## src/rtl/spm_pkg.sv

```systemverilog
// Shared constants and state encoding for the SPM operand sequencer and its timer.
package spm_pkg;

    localparam int DATA_W           = 32;
    localparam int FLOAT_EXP_MSB    = 30;
    localparam int FLOAT_EXP_LSB    = 23;
    localparam int WORDS_PER_NEURON = 4;

    localparam int F_A1 = 0;
    localparam int F_W1 = 1;
    localparam int F_B1 = 2;
    localparam int F_W2 = 3;

    typedef enum logic [1:0] {
        ST_LOAD = 2'd0,
        ST_WAIT = 2'd1,
        ST_DONE = 2'd2
    } seq_state_t;

    // All-ones exponent marks NaN or +/-Inf.
    function automatic logic is_nan_inf(input logic [DATA_W-1:0] f);
        return &f[FLOAT_EXP_MSB:FLOAT_EXP_LSB];
    endfunction

endpackage

```

## src/rtl/spm_latency_timer.sv

```systemverilog
// Loadable down-counter: i_start loads COMPUTE_CYCLES, o_done pulses for the
// cycle whose closing edge is the COMPUTE_CYCLES-th edge after the start edge.
module spm_latency_timer #(
    parameter int COMPUTE_CYCLES = 24
) (
    input  logic clk,
    input  logic areset,
    input  logic i_start,
    output logic o_done
);

    localparam int CNT_W = $clog2(COMPUTE_CYCLES + 1);

    logic [CNT_W-1:0] r_cnt;

    always_ff @(posedge clk) begin
        if (!areset) begin
            r_cnt <= '0;
        end else if (i_start) begin
            r_cnt <= CNT_W'(COMPUTE_CYCLES);
        end else if (r_cnt != '0) begin
            r_cnt <= r_cnt - 1'b1;
        end
    end

    assign o_done = (r_cnt == CNT_W'(1));

endmodule

```

## src/rtl/spm_operand_sequencer.sv

```systemverilog
// Streams 4*NUM_NEURONS float operands into a shadow set, commits them atomically to the
// SPM inputs, waits the compute latency and returns the result. Option: SPM_SEQ_NAN_FLAG_EN.
module spm_operand_sequencer
    import spm_pkg::*;
#(
    parameter int NUM_NEURONS    = 3,
    parameter int DATA_W         = spm_pkg::DATA_W,
    parameter int COMPUTE_CYCLES = 24
) (
    input  logic                          clk,
    input  logic                          areset,
    input  logic                          s_valid,
    output logic                          s_ready,
    input  logic [DATA_W-1:0]             s_data,
    output logic [NUM_NEURONS*DATA_W-1:0] o_a1,
    output logic [NUM_NEURONS*DATA_W-1:0] o_w1,
    output logic [NUM_NEURONS*DATA_W-1:0] o_b1,
    output logic [NUM_NEURONS*DATA_W-1:0] o_w2,
    input  logic [DATA_W-1:0]             i_result,
    output logic                          m_valid,
    input  logic                          m_ready,
    output logic [DATA_W-1:0]             m_result,
`ifdef SPM_SEQ_NAN_FLAG_EN
    output logic                          o_nan_inf,
`endif
    output logic                          busy
);

    localparam int NUM_WORDS = WORDS_PER_NEURON * NUM_NEURONS;
    localparam int CNT_W     = $clog2(NUM_WORDS);
    localparam logic [CNT_W-1:0] LAST_IDX = CNT_W'(NUM_WORDS - 1);

    seq_state_t r_state;
    seq_state_t w_state_next;

    logic [CNT_W-1:0]                  r_word_cnt;
    logic                              r_s_ready;
    logic                              r_m_valid;
    logic [DATA_W-1:0]                 r_m_result;
    logic [NUM_WORDS-2:0][DATA_W-1:0]  r_shadow;
    logic [NUM_WORDS-1:0][DATA_W-1:0]  r_ops;
    logic [NUM_WORDS-1:0][DATA_W-1:0]  w_set;

    logic w_accept;
    logic w_commit;
    logic w_timer_done;
    logic w_capture;
    logic w_result_taken;

    assign w_accept       = s_valid && r_s_ready;
    assign w_commit       = w_accept && (r_word_cnt == LAST_IDX);
    assign w_capture      = (r_state == ST_WAIT) && w_timer_done;
    assign w_result_taken = r_m_valid && m_ready;

    spm_latency_timer #(
        .COMPUTE_CYCLES (COMPUTE_CYCLES)
    ) u_timer (
        .clk     (clk),
        .areset  (areset),
        .i_start (w_commit),
        .o_done  (w_timer_done)
    );

    // The final word bypasses the shadow so the whole set lands on the commit edge.
    genvar gi;
    generate
        for (gi = 0; gi < NUM_WORDS; gi++) begin : g_set
            if (gi == NUM_WORDS - 1) begin : g_last
                assign w_set[gi] = s_data;
            end else begin : g_shadow
                assign w_set[gi] = r_shadow[gi];
            end
        end
    endgenerate

    always_comb begin
        w_state_next = r_state;
        unique case (r_state)
            ST_LOAD: if (w_commit)       w_state_next = ST_WAIT;
            ST_WAIT: if (w_timer_done)   w_state_next = ST_DONE;
            ST_DONE: if (w_result_taken) w_state_next = ST_LOAD;
            default:                     w_state_next = ST_LOAD;
        endcase
    end

    always_ff @(posedge clk) begin
        if (!areset) begin
            r_state    <= ST_LOAD;
            r_word_cnt <= '0;
            r_s_ready  <= 1'b1;
        end else begin
            r_state    <= w_state_next;
            r_s_ready  <= (w_state_next == ST_LOAD);
            if (w_commit) begin
                r_word_cnt <= '0;
            end else if (w_accept) begin
                r_word_cnt <= r_word_cnt + 1'b1;
            end
        end
    end

    always_ff @(posedge clk) begin
        if (!areset) begin
            r_shadow <= '0;
        end else begin
            for (int k = 0; k < NUM_WORDS - 1; k++) begin
                if (w_accept && (r_word_cnt == CNT_W'(k))) begin
                    r_shadow[k] <= s_data;
                end
            end
        end
    end

    always_ff @(posedge clk) begin
        if (!areset) begin
            r_ops <= '0;
        end else if (w_commit) begin
            r_ops <= w_set;
        end
    end

    always_ff @(posedge clk) begin
        if (!areset) begin
            r_m_valid  <= 1'b0;
            r_m_result <= '0;
        end else if (w_capture) begin
            r_m_valid  <= 1'b1;
            r_m_result <= i_result;
        end else if (w_result_taken) begin
            r_m_valid  <= 1'b0;
        end
    end

`ifdef SPM_SEQ_NAN_FLAG_EN
    logic r_nan_inf;

    always_ff @(posedge clk) begin
        if (!areset) begin
            r_nan_inf <= 1'b0;
        end else if (w_capture) begin
            r_nan_inf <= is_nan_inf(i_result);
        end else if (w_result_taken) begin
            r_nan_inf <= 1'b0;
        end
    end

    assign o_nan_inf = r_nan_inf;
`endif

    // Word k of a set belongs to neuron k/4, field k%4.
    generate
        for (gi = 0; gi < NUM_NEURONS; gi++) begin : g_neuron
            assign o_a1[gi*DATA_W +: DATA_W] = r_ops[gi*WORDS_PER_NEURON + F_A1];
            assign o_w1[gi*DATA_W +: DATA_W] = r_ops[gi*WORDS_PER_NEURON + F_W1];
            assign o_b1[gi*DATA_W +: DATA_W] = r_ops[gi*WORDS_PER_NEURON + F_B1];
            assign o_w2[gi*DATA_W +: DATA_W] = r_ops[gi*WORDS_PER_NEURON + F_W2];
        end
    endgenerate

    assign s_ready  = r_s_ready;
    assign m_valid  = r_m_valid;
    assign m_result = r_m_result;
    assign busy     = (r_state != ST_LOAD);

endmodule
```

## config.mk

```make
export PLATFORM = asap7
export DESIGN_NAME = spm_operand_sequencer
export DESIGN_NICKNAME = d
export VERILOG_FILES = /design/src/rtl/spm_pkg.sv /design/src/rtl/spm_latency_timer.sv /design/src/rtl/spm_operand_sequencer.sv
export SDC_FILE = /design/constraint.sdc
export NUM_CORES = 1
export LEC_CHECK = 0
export ABC_AREA = 1
export BUFFER_PORTS_ARGS = -buffer_cell BUFx2_ASAP7_75t_R
export CORE_UTILIZATION = 45
export CORNER = TC
export CTS_CLUSTER_SIZE = 28
export DETAILED_ROUTE_END_ITERATION = 12
export GPL_ROUTABILITY_DRIVEN = 0
export PLACE_DENSITY = 0.72
export SETUP_SLACK_MARGIN = 10.0
export SYNTH_ARGS = -nofsm -noshare
export SYNTH_HDL_FRONTEND = slang
export SYNTH_SLANG_ARGS = --single-unit
```

## constraint.sdc

```tcl
# times in ps, capacitances in fF
create_clock -name clk -period 747 [get_ports clk]
set_clock_uncertainty 15 [all_clocks]
set_input_delay 74.7 -clock clk [delete_from_list [all_inputs] [get_ports clk]]
set_output_delay 74.7 -clock clk [all_outputs]
set_load 1 [all_outputs]
```

==> results of run 1 <==
[per-layer routing]
metal,GRT usage [%],part of all wire (%),up-vias,wire [microns]
M7,0,0,-,0
M6,0,0.0080,0,1
M5,1.729,2.3,6,286
M4,3.310,11,350,1413
M3,21.37,47,1918,5889
M2,27.06,40,19527,4965
M1,-,-,13647,-
[worst max-delay path by stage]
stage                                  end
after CTS                         o_w1[49]
after global routing               o_w1[3]
final                             o_w1[24]
after detailed placement  u_timer.r_cnt[0]
after global placement            o_b1[29]
after floorplan                   o_a1[32]
[critical path, delay by kind of cell, from the launching register on]
family | cells | cell delay (ps)
simple gates | 3 | 144
buf+inv | 3 | 141
flops | 1 | 65
compound gates | 1 | 16
[cells in the mapped netlist, drive strengths merged]
| master | n | area (sq um) |
|---|---|---|
| INV | 789 | 34.54 |
| DFFHQN | 781 | 227.7 |
| NAND2 | 756 | 66.13 |
| AOI21 | 612 | 71.38 |
| BUF | 368 | 28.61 |
| NOR2 | 241 | 21.14 |
| AO21 | 226 | 19.77 |
| NAND3 | 226 | 36.38 |
| OAI21 | 198 | 23.09 |
| AND2 | 100 | 8.748 |
| AND4 | 4 | 0.4082 |
| OA21 | 3 | 0.3062 |
| NOR3 | 1 | 0.1604 |
| XNOR2 | 1 | 0.1604 |
| XOR2 | 1 | 0.1604 |
[flip-flops by register name, indices dropped and copies added (netlist names)]
name,cells
o_b1,96
s_ready,1
r_word_cnt,4
o_w1,96
r_shadow,352
u_timer.r_cnt,5
m_valid,1
o_a1,96
m_result,32
o_w2,96
r_state,2
[through the flow]
stage	hold WS [ps]	utilization [%]	cell area, sq um	std cells	setup slack, ps
final	15.48	49.45	586.0	4947	217.1
after global routing	6.475	49.45	586.0	4947	210.9
after CTS	5.820	49.45	586.0	4947	271.3
after detailed placement	48.49	47.40	561.8	4801	280.4
after global placement	48.00	47.40	561.8	4801	282.4
after floorplan	49.29	-	538.7	4307	452.5
[kinds of logic (layout without fill, tap and decap cells)]
family          count (synthesis)  after routing
xor+xnor                        2              2
buf+inv                      1157           1479
compound gates               1039           1039
flops                         781            781
simple gates                 1328           1328
[cell type report]
type,instances,share of cell area (%)
sequential,781,38.87
inverter,789,5.927
tap,318,1.583
timing repair buffer,611,8.032
clock buffer,69,3.058
clock inverter,10,0.2364
multi-input combinational,2369,42.30
[power by group]
part | switching, uW | internal, uW | total (uW)
clock network | 450 | 507 | 957
logic | 142 | 45.3 | 187
registers | 7.55 | 1250 | 1260
total | 600 | 1810 | 2410
==> flow_summary.yaml, run 1 <==
setup_path:
  crit_arrival_ps: 593
  critPathLaunchType: "flop"
  crit_required_ps: 810
  critPathMaxStageDelay_ps: 65
  crit_start: "r_word_cnt[2]"
  r2r_cells: 7
  reg2reg_slack_ps: 217
  critPathKind: "flop to flop"
  crit_path_max_fanout: 71
  path_cells: "INVx1 -> NOR2x2 -> NAND3x2 -> BUFx10 -> BUFx6f -> NAND2x1 -> AOI21x1"
  slowest_stage: "DFFHQNx1"
  end_kind: "flop"
  rr_startpoint: "r_word_cnt[2]"
  r2r_end: "o_w1[24]"
placement:
  io_buffers: 486
  dp_hpwl_microns: 7819
logic_synthesis:
  mappedNetlistArea_sq_um: 538.7
  synth_cell_types: 23
  synth_comb_area_leader: "simple AND/OR/NAND/NOR gates"
  synth_fa_ha_area_share_pct: 0
  yosys.area_share.xor_xnor_pct: 0.05954
  synth_fp_nets: 4375
  yosys_warnings: 1
  synth_simple_gate_area_share_pct: 24.68
  synth_seq_area_share_pct: 42.27
  synth_seq_cells: 781
  syn_inst: 4307
  syn_avg_cell_area_sq_um: 0.1251
  synth_compound_area_share_pct: 21.26
worst_hold_path:
  worst_hold_path.num_cells: 6
  hp-class: "primary input to flop"
  hp-start: "m_ready"
  hold-path-endpoint: "s_ready"
power_and_ir_drop:
  power_leakage_uw: 0.5418
  finalPower_uw: 2407
  powerDensity_mw_per_mm2: 4108
  max-vdd-ir-drop_v: 0.002241
sta:
  setup_viol_count_final: 0
  setup_tns_ps: 0
  tightest_slew_ps: 474.6
  period_minus_slack_ps: 529.9
  slew_viol_final: 87
  fmax_ghz: 1.887
  rsz0062_at_grt: "false"
  hold_viol: 0
  slew_headroom_pct: -48.31
  finalCritPeriodShare_pct: 70.94
clocking:
  cts_setup_buffers: 0
  clk_pin_slew_ps: 17
  cts_root_buf: "BUFx8"
  postCtsHoldBufs: 67
  post_cts_resized: 0
  clockBufferDepth: 3
  clk_latency_ps: 103
  cts_tree: "done"
  h-tree-depth: 2
  cts.sinks: 781
  cts_made_buffers: 44
finish:
  antennaDiodeCount: 0
  final_cell_mix: "INVx1 (784), DFFHQNx1 (781), NAND2x1 (756)"
  seq_area_sq_um: 227.7
  multi_input_area_sq_um: 247.8
  layout-drive-gt1-share_pct: 17.33
  fin_nets: 4664
  mostFrequentLayoutCell: "INVx1"
  syn_to_final_growth_pct: 8.766
  fill_cells: 5933
grt:
  grt_max_degree: 107
  grt_pass1_vias: 30881
  grt_use_total_pct: 10.95
  grt_pass1_wl_microns: 18390
  grt_overflow: 0
status:
  violations: "slew limit"
  outcome: "finished with violations"
detailed_routing:
  drtIter0Drc: 749
  first_pass_iters: 4
  vias_per_cell: 7.166
  routed_wl_microns: 12560
  ant_nets: 0
  wl_per_cell_microns: 2.538
  route.detailed.drc: 0
  vias: 35448
floorplanning:
  std_cell_rows: 127
  die_w_microns: 36.60
  die_y_microns: 36.60
  design.core.area_sq_mm: 0.001185
  ioPinCount: 487
  dieArea_sq_mm: 0.001340
  initial_core_util_pct: 45.46
flow_run:
  maxCapViolCount: 0
(Power assumes the default switching activity.)
==> run 2, diff against run 1 <==
--- a/config.mk
+++ b/config.mk
@@ -12,7 +12,7 @@
 export CTS_CLUSTER_SIZE = 28
 export DETAILED_ROUTE_END_ITERATION = 12
 export GPL_ROUTABILITY_DRIVEN = 0
-export PLACE_DENSITY = 0.72
+export PLACE_DENSITY = 0.74
 export SETUP_SLACK_MARGIN = 10.0
 export SYNTH_ARGS = -nofsm -noshare
 export SYNTH_HDL_FRONTEND = slang
==> constraint.sdc (replaced) <==
# times in ps, capacitances in fF
create_clock -name clk -period 450 [get_ports clk]
set_clock_uncertainty 15 [all_clocks]
set_input_delay 45 -clock clk [delete_from_list [all_inputs] [get_ports clk]]
set_output_delay 45 -clock clk [all_outputs]
set_load 1 [all_outputs]
==> flow_summary.yaml, run 2 (same netlist as run 1, synthesis figures left out) <==
worst_hold_path:
  worst_hold_path.num_cells: 3
  hp-class: "primary input to flop"
  hp-start: "s_data[9]"
  hold-path-endpoint: "r_shadow[329]"
detailed_routing:
  drtIter0Drc: 711
  first_pass_iters: 5
  wl_per_cell_microns: 2.538
  routed_wl_microns: 12850
  vias: 36129
  route.detailed.drc: 0
  ant_nets: 0
  vias_per_cell: 7.134
finish:
  fin_nets: 4778
  regMostFlops: "r_shadow"
  mostFrequentLayoutCell: "INVx1"
  final_cell_mix: "INVx1 (784), DFFHQNx1 (781), NAND2x1 (756)"
  layout-drive-gt1-share_pct: 19.36
  syn_to_final_growth_pct: 10.81
  fill_cells: 5860
  antennaDiodeCount: 0
  final_core_util_pct: 50.37
  largest_reg_flops: 352
sta:
  slew_headroom_pct: -3.118
  tightest_slew_ps: 330.0
  rsz0062_at_grt: "false"
  slew_viol_final: 17
  hold_viol: 0
  period_minus_slack_ps: 395.0
  setup_viol_count_final: 0
  setup_tns_ps: 0
  fmax_ghz: 2.532
  finalCritPeriodShare_pct: 87.77
status:
  violations: "slew limit"
  outcome: "finished with violations"
floorplanning:
  dieArea_sq_mm: 0.001340
  std_cell_rows: 127
  die_y_microns: 36.60
  design.core.area_sq_mm: 0.001185
  die_w_microns: 36.60
  initial_core_util_pct: 45.46
  ioPinCount: 487
flow_run:
  maxCapViolCount: 0
clocking:
  post_cts_resized: 0
  clk_latency_ps: 104
  postCtsHoldBufs: 159
  cts_setup_buffers: 0
  cts_made_buffers: 44
  cts_tree: "done"
  clockBufferDepth: 3
  cts_root_buf: "BUFx8"
  h-tree-depth: 2
  clk_pin_slew_ps: 19
  cts.sinks: 781
power_and_ir_drop:
  powerDensity_mw_per_mm2: 6714
  finalPower_uw: 4008
  power_leakage_uw: 0.5624
  max-vdd-ir-drop_v: 0.003521
setup_path:
  crit_arrival_ps: 459
  r2r_cells: 5
  r2r_end: "o_a1[53]"
  critPathKind: "flop to flop"
  rr_startpoint: "r_word_cnt[0]"
  crit_required_ps: 514
  crit_path_max_fanout: 68
  end_kind: "flop"
  critPathLaunchType: "flop"
  reg2reg_slack_ps: 55
placement:
  dp_hpwl_microns: 8033
  io_buffers: 486
grt:
  grt_use_total_pct: 11.21
  grt_pass1_vias: 31924
  grt_pass1_wl_microns: 18860
  grt_max_degree: 129
  grt_overflow: 0
[run 2: cell types whose count changed in the layout (fill, tap and decap cells not counted), moves of 4 or more]
cell / before / now
BUFx6f: 21 / 26
BUFx2: 557 / 648
BUFx10: 12 / 16
BUFx3: 34 / 41
[run 2: through the flow]
step                cells  hold WS (ps)  setup slack (ps)  cell area (sq um)
floorplan            4307         41.93             155.5              538.7
global placement     4823         47.93             92.67              565.9
detailed placement   4823         48.43             90.63              565.9
CTS                  5064        0.1830             81.91              596.9
global route         5064        0.8658             53.21              596.9
finish               5064         5.957             55.02              596.9
[run 2: worst max-delay path by stage]
stage                  start            to  slack [ps]  cells after the start
2_1_floorplan  r_word_cnt[2]      o_a1[32]         155                      9
3_3_place_gp         s_ready  r_shadow[44]          93                      6
3_5_place_dp         s_ready  r_shadow[45]          91                      6
4_1_cts        r_word_cnt[0]      o_w2[46]          82                      6
5_1_grt        r_word_cnt[0]      o_w2[45]          53                      5
6_report       r_word_cnt[0]      o_a1[53]          55                      5
[run 2: critical path: stages (launching register included)]
cell      delay (ps)
DFFHQNx1          78
NOR2x1            38
NAND3x2           53
BUFx6f            38
NAND2x1           30
AOI21x1           18
[run 2: where the power goes]
group / switching, uW / total (uW) / internal, uW
logic: 238 / 322 / 83.2
clock network: 772 / 1590 / 819
registers: 12.7 / 2090 / 2080
[run 2: cell type report]
class                           count  area (sq um)  area share (%)
Multi-Input combinational cell   2369         247.8           41.52
Timing Repair Buffer              725         57.85           9.692
Tap cell                          318         9.273           1.553
Clock inverter                     15         2.245          0.3761
Inverter                          789         34.73           5.818
Clock buffer                       67         17.26           2.892
Sequential cell                   781         227.7           38.15
[run 2: metal layers]
| layer | wire (microns) | vias to the layer above | track usage [%] | share of wire, % |
|---|---|---|---|---|
| M2 | 4974 | 19904 | 27.40 | 39 |
| M3 | 5997 | 1995 | 21.65 | 47 |
| M7 | 0 | - | 0 | 0 |
| M6 | 0 | 0 | 0 | 0 |
| M1 | - | 13877 | - | - |
| M4 | 1504 | 351 | 3.662 | 12 |
| M5 | 376 | 2 | 2.119 | 2.9 |
==> run 3, diff against run 2 <==
--- a/config.mk
+++ b/config.mk
@@ -12,7 +12,8 @@
 export CTS_CLUSTER_SIZE = 28
 export DETAILED_ROUTE_END_ITERATION = 12
 export GPL_ROUTABILITY_DRIVEN = 0
-export PLACE_DENSITY = 0.74
+export PLACE_DENSITY = 0.72
+export REMOVE_ABC_BUFFERS = 1
 export SETUP_SLACK_MARGIN = 10.0
 export SYNTH_ARGS = -nofsm -noshare
 export SYNTH_HDL_FRONTEND = slang
==> constraint.sdc (replaced) <==
# times in ps, capacitances in fF
create_clock -name clk -period 445 [get_ports clk]
set_clock_uncertainty 15 [all_clocks]
set_input_delay 44.5 -clock clk [delete_from_list [all_inputs] [get_ports clk]]
set_output_delay 44.5 -clock clk [all_outputs]
set_load 1 [all_outputs]
==> flow_summary.yaml, run 3 (same netlist as run 1, synthesis figures left out) <==
detailed_routing:
  route.detailed.drc: 0
  vias_per_cell: 6.938
  drtIter0Drc: 654
  vias: 35756
  ant_nets: 0
  wl_per_cell_microns: 2.297
  routed_wl_microns: 11840
  first_pass_iters: 4
placement:
  dp_hpwl_microns: 7477
  dp_cells: 4834
  post_dp_cell_area_sq_um: 566.8
  io_buffers: 486
  place_ws_ps: 84.36
sta:
  hold_viol: 0
  period_minus_slack_ps: 399.5
  setup_viol_count_final: 0
  finalCritPeriodShare_pct: 89.78
  fmax_ghz: 2.503
  timing.final.ws_setup_ps: 45.50
  slew_viol_final: 0
  setup_tns_ps: 0
  slew_headroom_pct: 4.832
  tightest_slew_ps: 304.5
  rsz0062_at_grt: "false"
  hold_ws_ps: 9.290
power_and_ir_drop:
  pwr-share-seq_pct: 52.7
  powerDensity_mw_per_mm2: 6661
  power.share.clock_pct: 39.3
  power.internal_uw: 3023
  combPwrFrac_pct: 8.0
  max-vdd-ir-drop_v: 0.003468
  power.switching_uw: 996.6
  sw_frac_of_total_pct: 24.79
  power_leakage_uw: 0.5694
grt:
  grt_pass1_vias: 32564
  grt_pass1_wl_microns: 17900
  grt_max_degree: 147
  grt_overflow: 0
  grt_use_total_pct: 10.35
finish:
  stdcell_count: 5154
  final_cell_mix: "INVx1 (784), DFFHQNx1 (781), NAND2x1 (756)"
  fin_nets: 4871
  antennaDiodeCount: 0
  finalInstanceArea_sq_um: 603.6
  largest_reg_flops: 352
  regMostFlops: "r_shadow"
  fill_cells: 5833
  mostFrequentLayoutCell: "INVx1"
  layout-drive-gt1-share_pct: 20.86
  syn_to_final_growth_pct: 12.03
floorplanning:
  die_y_microns: 36.60
  ioPinCount: 487
  die_w_microns: 36.60
  dieArea_sq_mm: 0.001340
  initial_core_util_pct: 45.46
  design.core.area_sq_mm: 0.001185
  std_cell_rows: 127
worst_hold_path:
  hp-class: "primary input to flop"
  hp-start: "s_valid"
clocking:
  clk_pin_slew_ps: 16
  h-tree-depth: 2
  clockBufferDepth: 3
  cts_root_buf: "BUFx8"
  postCtsHoldBufs: 239
  cts_tree: "done"
  clk_latency_ps: 103
  cts_made_buffers: 45
  post_cts_resized: 0
  cts.sinks: 781
  cts_setup_buffers: 0
setup_path:
  r2r_cells: 6
  crit_path_max_fanout: 81
  critPathCapture: "r_shadow[223]"
  r2r_end: "r_shadow[223]"
  crit_required_ps: 517
  critPathLaunchType: "flop"
  reg2reg_slack_ps: 46
  rr_startpoint: "r_word_cnt[3]"
  end_kind: "flop"
  crit_arrival_ps: 471
  crit_start: "r_word_cnt[3]"
  critPathKind: "flop to flop"
flow_run:
  maxCapViolCount: 0
status:
  outcome: "finished, final reports clean"
==> run 3: cell types whose count changed in the layout (fill, tap and decap cells not counted), sizes merged <==
cell / delta
BUF: +96
INV: -5
CKINVDC: -1
==> run 3: routing by layer <==
metal	wire, microns	track usage [%]	vias up
M5	374	2.039	2
M2	4584	24.13	19609
M3	5937	21.74	1681
M7	0	0	-
M1	-	-	14060
M4	937	2.284	404
M6	3	0	0
==> run 3: worst min-delay path by stage <==
| stage | endpoint | slack (ps) | cells after the start |
|---|---|---|---|
| finish | r_word_cnt[0] | 9 | 6 |
| global route | r_shadow[186] | 0.9 | 5 |
| CTS | r_shadow[186] | 0.7 | 5 |
| detailed placement | m_result[13] | 48 | 3 |
| global placement | m_result[13] | 48 | 3 |
| floorplan | s_ready | 24 | 1 |
==> run 3: cell type report <==
cell class | instances | area (sq um) | share of cell area, %
repair buffers | 817 | 65.03 | 10.77
multi-input cells | 2369 | 247.8 | 41.06
flip-flops and latches | 781 | 227.7 | 37.73
well taps | 318 | 9.273 | 1.536
clock inverters | 9 | 1.371 | 0.2271
clock buffers | 71 | 17.57 | 2.911
inverters | 789 | 34.73 | 5.754
==> run 3: worst max-delay path: stages (launching register included) <==
cell	delay (ps)
DFFHQNx1	70
INVx1	20
NOR2x1	22
BUFx24	40
BUFx24	42
NAND3x1	69
AOI21x1	18
==> run 3: power by group through the flow <==
| stage | Combinational (uW) | Sequential (uW) | Clock [uW] |
|---|---|---|---|
| finish | 321 | 2120 | 1580 |
| global route | 334 | 2120 | 1640 |
| CTS | 320 | 2120 | 1590 |
| detailed placement | 292 | 2190 | 0 |
| global placement | 290 | 2190 | 0 |
| floorplan | 233 | 2190 | 0 |
==> run 3: metrics by stage <==
stage	util (%)	total power, uW
2_1_floorplan	-	2427
4_1_cts	50.89	4033
3_3_place_gp	47.82	2483
6_report	50.93	4020
5_1_grt	50.93	4096
3_5_place_dp	47.82	2485
